File: src/rtl/pipeline_hazard_controller.sv
// Stall/flush sequencer for the 5-stage core: load-use, redirects, multicycle EX ops, blocking IO.
// All pipeline controls are combinational; only the EX-stall FSM and the stall counter are registered.
module pipeline_hazard_controller #(
    parameter logic [1:0] LOAD_SRC    = 2'd1,
    parameter int         STALL_CNT_W = 32
) (
    input  logic                   clk,
    input  logic                   reset_n,
    input  logic [4:0]             id_rs1_address,
    input  logic [4:0]             id_rs2_address,
    input  logic                   id_uses_rs1,
    input  logic                   id_uses_rs2,
    input  logic [4:0]             ex_rd_address,
    input  logic                   ex_reg_write_enable,
    input  logic [1:0]             ex_reg_write_data_src,
    input  logic                   ex_redirect,
    input  logic                   ex_mc_op,
    input  logic                   mc_done,
    input  logic                   ex_stdin_read_enable,
    input  logic                   stdin_valid,
    input  logic                   ex_stdout_write_enable,
    input  logic                   stdout_ready,
    output logic                   pc_write_enable,
    output logic                   if_id_write_enable,
    output logic                   if_id_flush,
    output logic                   id_ex_write_enable,
    output logic                   id_ex_flush,
    output logic                   ex_mem_flush,
    output logic                   mc_start,
    output logic [STALL_CNT_W-1:0] stall_cycles
);

    typedef enum logic {RUN = 1'b0, MC_WAIT = 1'b1} state_e;

    state_e                 state_q, state_d;
    logic [STALL_CNT_W-1:0] stall_cnt_q, stall_cnt_d;
    logic                   ex_stall;
    logic                   load_use;
    logic                   rs1_hit, rs2_hit;

    assign rs1_hit  = id_uses_rs1 && (id_rs1_address == ex_rd_address);
    assign rs2_hit  = id_uses_rs2 && (id_rs2_address == ex_rd_address);
    assign load_use = ex_reg_write_enable && (ex_reg_write_data_src == LOAD_SRC) &&
                      (ex_rd_address != 5'd0) && (rs1_hit || rs2_hit);

    // A new multicycle op stalls on its issue cycle too: the result is not ready yet.
    assign ex_stall = ((state_q == RUN) && ex_mc_op) ||
                      ((state_q == MC_WAIT) && !mc_done) ||
                      (ex_stdin_read_enable && !stdin_valid) ||
                      (ex_stdout_write_enable && !stdout_ready);

    always_comb begin
        state_d = state_q;
        case (state_q)
            RUN:     if (ex_mc_op) state_d = MC_WAIT;
            MC_WAIT: if (mc_done)  state_d = RUN;
            default: state_d = RUN;
        endcase
    end

    always_comb begin
        stall_cnt_d = stall_cnt_q;
        if (ex_stall && (stall_cnt_q != {STALL_CNT_W{1'b1}}))
            stall_cnt_d = stall_cnt_q + 1'b1;
    end

    always_ff @(posedge clk or negedge reset_n) begin
        if (!reset_n) begin
            state_q     <= RUN;
            stall_cnt_q <= '0;
        end else begin
            state_q     <= state_d;
            stall_cnt_q <= stall_cnt_d;
        end
    end

    assign stall_cycles = stall_cnt_q;

    always_comb begin
        pc_write_enable    = 1'b0;
        if_id_write_enable = 1'b0;
        if_id_flush        = 1'b0;
        id_ex_write_enable = 1'b0;
        id_ex_flush        = 1'b0;
        ex_mem_flush       = 1'b0;
        mc_start           = 1'b0;
        if (reset_n) begin
            mc_start = (state_q == RUN) && ex_mc_op;
            if (ex_stall) begin
                ex_mem_flush = 1'b1;
            end else if (ex_redirect) begin
                // The ID instruction is squashed, so any load-use on it is moot.
                pc_write_enable    = 1'b1;
                if_id_write_enable = 1'b1;
                id_ex_write_enable = 1'b1;
                if_id_flush        = 1'b1;
                id_ex_flush        = 1'b1;
            end else if (load_use) begin
                id_ex_write_enable = 1'b1;
                id_ex_flush        = 1'b1;
            end else begin
                pc_write_enable    = 1'b1;
                if_id_write_enable = 1'b1;
                id_ex_write_enable = 1'b1;
            end
        end
    end

endmodule

File: config.mk
export PLATFORM = asap7
export DESIGN_NAME = pipeline_hazard_controller
export DESIGN_NICKNAME = d
export VERILOG_FILES = /design/src/rtl/pipeline_hazard_controller.sv
export SDC_FILE = /design/constraint.sdc
export NUM_CORES = 1
export LEC_CHECK = 0
export BUFFER_PORTS_ARGS = -buffer_cell BUFx2_ASAP7_75t_R
export CORE_MARGIN = 3
export CORE_UTILIZATION = 50
export CORNER = TC
export CTS_CLUSTER_DIAMETER = 8
export DETAILED_ROUTE_END_ITERATION = 8
export GPL_TIMING_DRIVEN = 0
export PLACE_DENSITY = 0.79
export SKIP_CTS_REPAIR_TIMING = 1
export SLEW_MARGIN = 40
export SYNTH_ARGS = -nofsm -noshare
export SYNTH_HDL_FRONTEND = slang
export SYNTH_SLANG_ARGS = --single-unit
File: constraint.sdc
# times in ps, capacitances in fF
create_clock -name clk -period 460 [get_ports clk]
set_clock_uncertainty 10 [all_clocks]
set_input_delay 92 -clock clk [delete_from_list [all_inputs] [get_ports clk]]
set_output_delay 92 -clock clk [all_outputs]
set_load 1 [all_outputs]
==> metrics.md, run 1 <==
| Metric | Value |
|---|---|
| Status | `complete, no violations` |
| Worst-path clk slew | `around 32 ps` |
| CTS buffer count | `5` |
| Total Power | `262 uW` |
| Startpoint types | `register` |
| Crit path from | `stall_cycles[0]` |
| Distinct cells, synth | `25` |
| P&R area growth vs syn | `30.8%` |
| Post-Layout Cell Count | `352` |
| Final period utilization | `just over 80%` |
| DP HPWL | `559 um` |
| Routed WL | `655 um` |
| Critical path's slowest cell | `DFFASRHQNx1` |
| Most common cell after layout, fill and taps aside | `BUFx2` |
| WP buf/inv | `1` |
| Yosys top cell area share | `44.6%` |
| Gr ovfl total | `0` |
| Initial drt markers | `69` |
| Vias in the first global route | `1951` |
| DRC violations left | `0` |
| H-tree level count | `2` |
| Core area | `52.3 um^2` |
| M4 routed WL | `169 um` |
| CP Capture Point | `stall_cycles[26]` |
| Final min period | `about 380 ps` |
| Worst Tran Pin Value | `165 ps` |
| Synth warn | `1` |
| Clock Latency Late Sink | `52 ps` |
| GRT Total Usage | `4.42%` |
| Vias per inst | `5.88` |
| Global-route wire length before repair | `roughly 1000 um` |
| Clock Sinks | `33` |
| Via count of the routed design | `between 2000 and 2500` |
| WP depth | `6` |
| RSZ-0062 raised after global routing | `no` |
| Pre-CTS setup slack | `79.9 ps` |
| Static Leak | `26.0 nW` |
| Die Area | `roughly 180 um^2` |
| # rows | `26` |
| 1st-pass router iterations | `3` |
| Final WS setup | `78.1 ps` |
| Clk buf depth | `2` |
| Most frequent cells in the layout | `BUFx2, INVx1, DFFASRHQNx1, TIEHIx1, XNOR2x2` |
| Critical-path maximum fanout | `6` |
| Worst EP required | `486 ps` |
| Routed length on M3 | `261 um` |
| Sequential area share after synthesis | `around 45%` |
| Clk root buf | `BUFx2` |
| Share of cells above drive strength 1 | `about 41%` |
| Post-Syn Instances | `between 150 and 200` |
| Chip Height | `13.5 um` |
| FF+latch count, synth | `33` |
| CTS tree | `done` |
| Syn Area/Cell | `approximately 0.15 um^2` |
| Max Cap Violations | `0` |
| Fraction of registers with async set/reset | `between 90% and 100%` |
| Worst rel slew slack | `48.5%` |
| R2R Path End | `stall_cycles[26]` |
| CP max stage delay | `between 80 and 90 ps` |
| WS Path Type | `register to register` |
| Mapped cell area | `28.1 um^2` |
| R2R depth | `6` |
| CP top delay family | `simple AND/OR/NAND/NOR gates` |
| WL per Instance | `1.86 um` |
| Crit-path most repeated cell | `OR5x1` |
| Ports | `68` |
| Final Util | `about 70%` |
| Maximum number of pins on one net before global-route repair | `38` |
| CP endpoint kind | `register` |
| Initial Util | `53.7%` |
| WP data arrival | `407 ps` |
| Reg2reg start | `stall_cycles[0]` |
| Peak Freq | `2.62 GHz` |
| Setup Viol. Count Final | `0` |
| PwrDens | `around 7000 nW/um^2` |
| NumNets Final | `328` |
| Max VDD drop | `1.84 mV` |
| Setup tns final | `0 ps` |
| Placer Congestion | `0.541` |
| R2r setup slk | `78 ps` |
| Placed insts | `344` |
| Final Hold Viols | `0` |
| CP cell instances | `OR5x1, OR5x1, INVx1, AND5x2, AND5x1, OA21x2` |
| Top area cells in the synthesized netlist | `DFFASRHQNx1, XNOR2x2, INVx1` |
| Post-route ant nets | `0` |
| DIE WIDTH | `13.5 um` |
| Wl on M2 | `188 um` |
| Antenna Diode Count | `0` |
| Number of port buffers | `67` |
| Top_reg_cell synth | `DFFASRHQNx1` |
| Hold WC Path Type | `input port to async pin` |
| Cell taking the most area after synthesis | `DFFASRHQNx1` |
| Slew Viols, Final | `0` |
==> power by group <==
part | total [mW] | switching, mW | internal [mW] | leakage (nW)
Sequential | 0.113 | 0.0180 | 0.0949 | 6.05
Clock | 0.0592 | 0.0280 | 0.0313 | 1.02
Combinational | 0.0895 | 0.0393 | 0.0502 | 19.0
Total | 0.262 | 0.0853 | 0.176 | 26.0
==> metrics by stage <==
step,instance area (um^2),hold WS (ps)
floorplan,29.5,46.7
global placement,35.9,49.9
detailed placement,35.9,50.5
CTS,36.7,49.2
global route,36.7,51.0
finish,36.7,47.5
==> logic make-up (layout without fill, tap and decap cells) <==
logic type,after synthesis,count (layout),share of synthesized area (%)
AOI/OAI and AO/OA,21,21,8.26
other,1,33,0.156
buffers and inverters,43,118,7.27
xor gates and xnor gates,28,28,16.2
DFF,33,33,44.6
and+or+nand+nor,67,67,23.6
==> registers in the layout, summed over array words and instances, names as in the netlist <==
register,flops
stall_cycles,32
state_q,1
==> area by class of cell <==
type	count	area, um^2
fillers	304	15.6
well taps	52	1.52
flip-flops and latches	33	12.5
multi-input cells	116	13.5
inverters	40	1.75
repair buffers	67	4.88
plain buffers	3	0.292
tie cells	33	1.44
clock buffers	8	0.846
==> metal layers <==
layer,share of wire [%],global-route usage (%),vias to the layer above
M5,5.3,1.89,0
M1,-,-,810
M6,0,0,0
M2,29,7.26,1093
M7,0,0,-
M3,40,7.18,139
M4,26,5.94,28
==> worst min path at each step <==
stage,from,depth (start not counted),endpoint
2_1_floorplan,stall_cycles[31],1,stall_cycles[31]
3_3_place_gp,stall_cycles[31],1,stall_cycles[31]
3_5_place_dp,stall_cycles[31],1,stall_cycles[31]
4_1_cts,stall_cycles[31],1,stall_cycles[31]
5_1_grt,reset_n,1,stall_cycles[13]
6_report,reset_n,1,stall_cycles[13]
==> Yosys cell counts, types with 3 or more instances <==
| master | number |
|---|---|
| INVx1 | 40 |
| DFFASRHQNx1 | 33 |
| XNOR2x2 | 25 |
| OR3x1 | 16 |
| OR4x1 | 10 |
| AND2x2 | 9 |
| OAI21x1 | 7 |
| OR5x1 | 7 |
| NOR2x1 | 6 |
| OA21x2 | 6 |
| AND3x1 | 5 |
| AOI21x1 | 5 |
| AND4x1 | 3 |
| NAND2x1 | 3 |
| OR2x2 | 3 |
| XNOR2x1 | 3 |
Power figures use the tool's default switching activity.
==> run 2: changes to the inputs <==
--- a/config.mk
+++ b/config.mk
@@ -7,12 +7,12 @@
 export LEC_CHECK = 0
 export BUFFER_PORTS_ARGS = -buffer_cell BUFx2_ASAP7_75t_R
 export CORE_MARGIN = 3
-export CORE_UTILIZATION = 50
+export CORE_UTILIZATION = 47
 export CORNER = TC
 export CTS_CLUSTER_DIAMETER = 8
 export DETAILED_ROUTE_END_ITERATION = 8
 export GPL_TIMING_DRIVEN = 0
-export PLACE_DENSITY = 0.79
+export PLACE_DENSITY = 0.77
 export SKIP_CTS_REPAIR_TIMING = 1
 export SLEW_MARGIN = 40
 export SYNTH_ARGS = -nofsm -noshare
==> constraint.sdc (replaced) <==
# times in ps, capacitances in fF
create_clock -name clk -period 350 [get_ports clk]
set_clock_uncertainty 10 [all_clocks]
set_input_delay 70 -clock clk [delete_from_list [all_inputs] [get_ports clk]]
set_output_delay 70 -clock clk [all_outputs]
set_load 1 [all_outputs]
==> metrics.md, run 2 (same netlist as run 1, synthesis figures left out) <==
| Metric | Value |
|---|---|
| Post-route ant nets | `0` |
| Routed length on M3 | `296 um` |
| Final min period | `366 ps` |
| Clk buf depth | `2` |
| Hold WC Path Type | `input port to async pin` |
| Gr ovfl total | `0` |
| DRC violations left | `0` |
| R2R depth | `6` |
| Worst rel slew slack | `50.5%` |
| Fill cells | `~290` |
| CP endpoint kind | `register` |
| Vias per inst | `5.79` |
| Max VDD drop | `roughly 2.3 mV` |
| R2r setup slk | `-16 ps` |
| CP Capture Point | `stall_cycles[29]` |
| Placer Congestion | `0.532` |
| Setup Viol. Count Final | `10` |
| WP data arrival | `389 ps` |
| Via count of the routed design | `2216` |
| Core area | `55.9 um^2` |
| Static Leak | `31.0 nW` |
| Clock Latency Late Sink | `around 50 ps` |
| Share of cells above drive strength 1 | `between 40% and 50%` |
| PwrDens | `8970 nW/um^2` |
| Startpoint types | `register` |
| CTS tree | `done` |
| DIE WIDTH | `approximately 14 um` |
| DP HPWL | `562 um` |
| Initial drt markers | `32` |
| Total Power | `354 uW` |
| Most common cell after layout, fill and taps aside | `BUFx2` |
| # rows | `27` |
| H-tree level count | `2` |
| NumNets Final | `358` |
| P&R area growth vs syn | `40.6%` |
| M4 routed WL | `169 um` |
| Max reg flops | `32` |
| Final period utilization | `105%` |
| Final WS setup | `-15.9 ps` |
| Most frequent cells in the layout | `BUFx2, INVx1, DFFASRHQNx1, TIEHIx1, BUFx3` |
| WS Path Type | `register to register` |
| RSZ-0062 raised after global routing | `yes` |
| Vias in the first global route | `2025` |
| Max Cap Violations | `0` |
| WL per Instance | `1.81 um` |
| Antenna Diode Count | `0` |
| Ports | `a little under 70` |
| R2R Path End | `stall_cycles[29]` |
| Crit path from | `stall_cycles[8]` |
| Clk root buf | `BUFx2` |
| Maximum number of pins on one net before global-route repair | `38` |
| Die Area | `about 190 um^2` |
| CP cell instances | `OR5x1, OR5x1, OR5x1, BUFx6f, OR3x1, XNOR2x2` |
| Final Hold Viols | `0` |
| GRT Total Usage | `~4.3%` |
| Worst Tran Pin Value | `158 ps` |
| Clock Sinks | `33` |
| Wl on M2 | `a little over 200 um` |
| Chip Height | `13.7 um` |
| Violated checks | `setup timing` |
| Slew Viols, Final | `0` |
| Reg2reg start | `stall_cycles[8]` |
| Peak Freq | `roughly 2.7 GHz` |
| Setup tns final | `-108 ps` |
| Status | `finished with violations` |
| Worst EP required | `373 ps` |
| 1st-pass router iterations | `2` |
| Worst-path clk slew | `29 ps` |
| CP max stage delay | `69 ps` |
| Number of port buffers | `67` |
| Crit-path most repeated cell | `OR5x1` |
| CTS buffer count | `5` |
| Critical path's slowest cell | `DFFASRHQNx1` |
| Initial Util | `50.2%` |
| Critical-path maximum fanout | `5` |
| Routed WL | `692 um` |
| Global-route wire length before repair | `1030 um` |
-- run 2: power breakdown --
group | switching [mW] | internal (mW)
combinational | 0.0647 | 0.0861
sequential | 0.0170 | 0.125
clock | 0.0345 | 0.0269
-- run 2: how the worst min path moves through the flow --
| stage | startpoint | endpoint | cells after the start |
|---|---|---|---|
| floorplan | reset_n | stall_cycles[0] | 0 |
| global placement | stall_cycles[31] | stall_cycles[31] | 1 |
| detailed placement | stall_cycles[31] | stall_cycles[31] | 1 |
| CTS | reset_n | stall_cycles[9] | 1 |
| global route | mc_done | state_q | 3 |
| finish | reset_n | stall_cycles[9] | 1 |
-- run 2: routing by layer --
layer  vias up  part of all wire [%]  track usage [%]
M1         866                     -                -
M2        1182                    29             7.07
M3         137                    43             7.20
M4          31                    24             5.56
M5           0                   3.3             1.57
M6           0                     0                0
M7           -                     0                0
-- run 2: worst max-delay path: cells and delay by family, from the launching register on --
family | cells | cell delay (ps)
xor+xnor | 1 | 30
buf+inv | 1 | 24
flops | 1 | 69
simple gates | 4 | 214
-- run 2: stage by stage --
step	worst slack (ps)	std cells	hold slack, ps	util, %	instance area [um^2]
4_1_cts	-32.2	353	34.3	65.4	36.5
3_5_place_dp	-28.1	346	51.0	64.3	35.9
6_report	-15.9	383	32.3	70.6	39.5
2_1_floorplan	-12.6	225	38.8	-	29.5
3_3_place_gp	-28.3	346	50.5	64.3	35.9
5_1_grt	-21.6	383	35.3	70.6	39.5
-- run 2: final cells by class --
cell class	count	area (um^2)	area share, %
timing repair buffer	98	7.60	19.2
buffer	2	0.292	0.739
multi-input combinational	116	13.7	34.7
inverter	40	1.75	4.43
sequential	33	12.5	31.7
clock buffer	7	0.612	1.55
tap	54	1.57	3.99
tie	33	1.44	3.66
==> run 3: changes to the inputs <==
==> constraint.sdc (replaced) <==
# times in ps, capacitances in fF
create_clock -name clk -period 350 [get_ports clk]
set_clock_uncertainty 10 [all_clocks]
set_input_delay 35 -clock clk [delete_from_list [all_inputs] [get_ports clk]]
set_output_delay 35 -clock clk [all_outputs]
set_load 1 [all_outputs]
==> metrics.md, run 3 (same netlist as run 1, synthesis figures left out) <==
| Metric | Value |
|---|---|
| Status | `finished with violations` |
| Violated checks | `setup timing` |
| Most frequent cells in the layout | `BUFx2, INVx1, DFFASRHQNx1, TIEHIx1` |
| Startpoint types | `register` |
| Total Power | `348 uW` |
| Placer Congestion | `0.532` |
| Worst Tran Pin Value | `159 ps` |
| Clock Latency Late Sink | `50 ps` |
| Final WS setup | `-17.7 ps` |
| Hold slack | `13.8 ps` |
| Via count of the routed design | `between 2000 and 2500` |
| WP data arrival | `391 ps` |
| Global-route wire length before repair | `1030 um` |
| Slew Viols, Final | `0` |
| Worst EP required | `around 370 ps` |
| GRT Total Usage | `4.28%` |
| Fill cells | `293` |
| WS Path Type | `register to register` |
| Critical path's slowest cell | `DFFASRHQNx1` |
| Gr ovfl total | `0` |
| Final Hold Viols | `0` |
| Share of cells above drive strength 1 | `47.1%` |
| # rows | `27` |
| Final period utilization | `105%` |
| Setup Viol. Count Final | `14` |
| Chip Height | `roughly 14 um` |
| H-tree level count | `2` |
| Grt peak-use layer | `M3` |
| Peak Freq | `2.72 GHz` |
| RSZ-0062 raised after global routing | `yes` |
| Reg2reg start | `stall_cycles[8]` |
| R2R depth | `6` |
| Grt M3 use | `7.20%` |
| Critical-path maximum fanout | `5` |
| WL per Instance | `approximately 1.8 um` |
| R2r setup slk | `-18 ps` |
| Max reg flops | `32` |
| Clock Sinks | `33` |
| NumNets Final | `roughly 360` |
| R2R Path End | `stall_cycles[29]` |
| Routed WL | `690 um` |
| Clk buf depth | `2` |
| Initial Util | `around half` |
| CTS tree | `done` |
| Crit-path most repeated cell | `OR5x1` |
| 1st-pass router iterations | `2` |
| CTS buffer count | `5` |
| Die Area | `around 190 um^2` |
| CP endpoint kind | `register` |
| Hold WC Path Type | `input port to async pin` |
| Max Cap Violations | `0` |
| Max VDD drop | `2.10 mV` |
| Worst rel slew slack | `around half` |
| PwrDens | `8870 nW/um^2` |
| DP HPWL | `562 um` |
| Maximum number of pins on one net before global-route repair | `38` |
| Ports | `68` |
| GR Layer Usage M2 | `under 10%` |
| Final min period | `368 ps` |
| Clk root buf | `BUFx2` |
| Antenna Diode Count | `0` |
| Post-route ant nets | `0` |
| Most common cell after layout, fill and taps aside | `BUFx2` |
| M4 usage in global routing | `5.56%` |
| DRC violations left | `0` |
| P&R area growth vs syn | `39.7%` |
| Static Leak | `roughly 30 nW` |
| Vias per inst | `5.77` |
| CP cell instances | `OR5x1, OR5x1, OR5x1, BUFx6f, OR3x1, XNOR2x2` |
| Vias in the first global route | `2025` |
| DIE WIDTH | `13.7 um` |
| Worst-path clk slew | `29 ps` |
| Core area | `55.9 um^2` |
| CP max stage delay | `69 ps` |
| Initial drt markers | `20` |
| Number of port buffers | `67` |
-- run 3: changes by cell type in the layout (fill, tap and decap cells not counted) --
cell	delta
BUFx2	+4
OR3x1	+1
BUFx3	-6
OR3x2	-1
-- run 3: routing by layer --
metal	vias up	routed length [um]
M2	1172	201
M7	-	0
M3	132	296
M4	33	168
M1	862	-
M5	0	24
M6	0	0
-- run 3: how the worst max path moves through the flow --
stage | depth (start not counted) | to | slack, ps | start
finish | 6 | stall_cycles[29] | -18 | stall_cycles[8]
global route | 6 | stall_cycles[20] | -24 | stall_cycles[8]
CTS | 6 | stall_cycles[29] | -32 | stall_cycles[0]
detailed placement | 6 | stall_cycles[27] | -28 | stall_cycles[0]
global placement | 6 | stall_cycles[27] | -28 | stall_cycles[0]
floorplan | 6 | stall_cycles[27] | -13 | stall_cycles[2]
-- run 3: through the flow --
stage | utilization, % | instance area (um^2) | setup TNS, ps | cells | setup slack, ps
after floorplan | - | 29.5 | -57.8 | 225 | -12.6
after global placement | 64.3 | 35.9 | -257 | 346 | -28.3
after detailed placement | 64.3 | 35.9 | -263 | 346 | -28.1
after CTS | 65.4 | 36.5 | -362 | 353 | -32.2
after global routing | 70.2 | 39.2 | -269 | 381 | -23.9
final | 70.2 | 39.2 | -135 | 381 | -17.7
-- run 3: critical path: cells and delay by family, from the launching register on --
kind | cells | cell delay (ps)
xor+xnor | 1 | 30
buf+inv | 1 | 24
flops | 1 | 69
simple gates | 4 | 215
-- run 3: layout make-up --
cell class                 instances  area, um^2  area share [%]
multi-input combinational        116        13.7            34.9
sequential                        33        12.5            31.9
timing repair buffer              95        7.29            18.6
inverter                          40        1.75            4.46
tap                               54        1.57            4.01
tie                               33        1.44            3.68
clock buffer                       7       0.612            1.56
buffer                             3       0.365           0.929
-- run 3: power breakdown --
| group | switching (mW) | total (mW) | internal (mW) |
|---|---|---|---|
| combinational | 0.0635 | 0.145 | 0.0815 |
| clock | 0.0344 | 0.0613 | 0.0269 |
| sequential | 0.0170 | 0.142 | 0.125 |
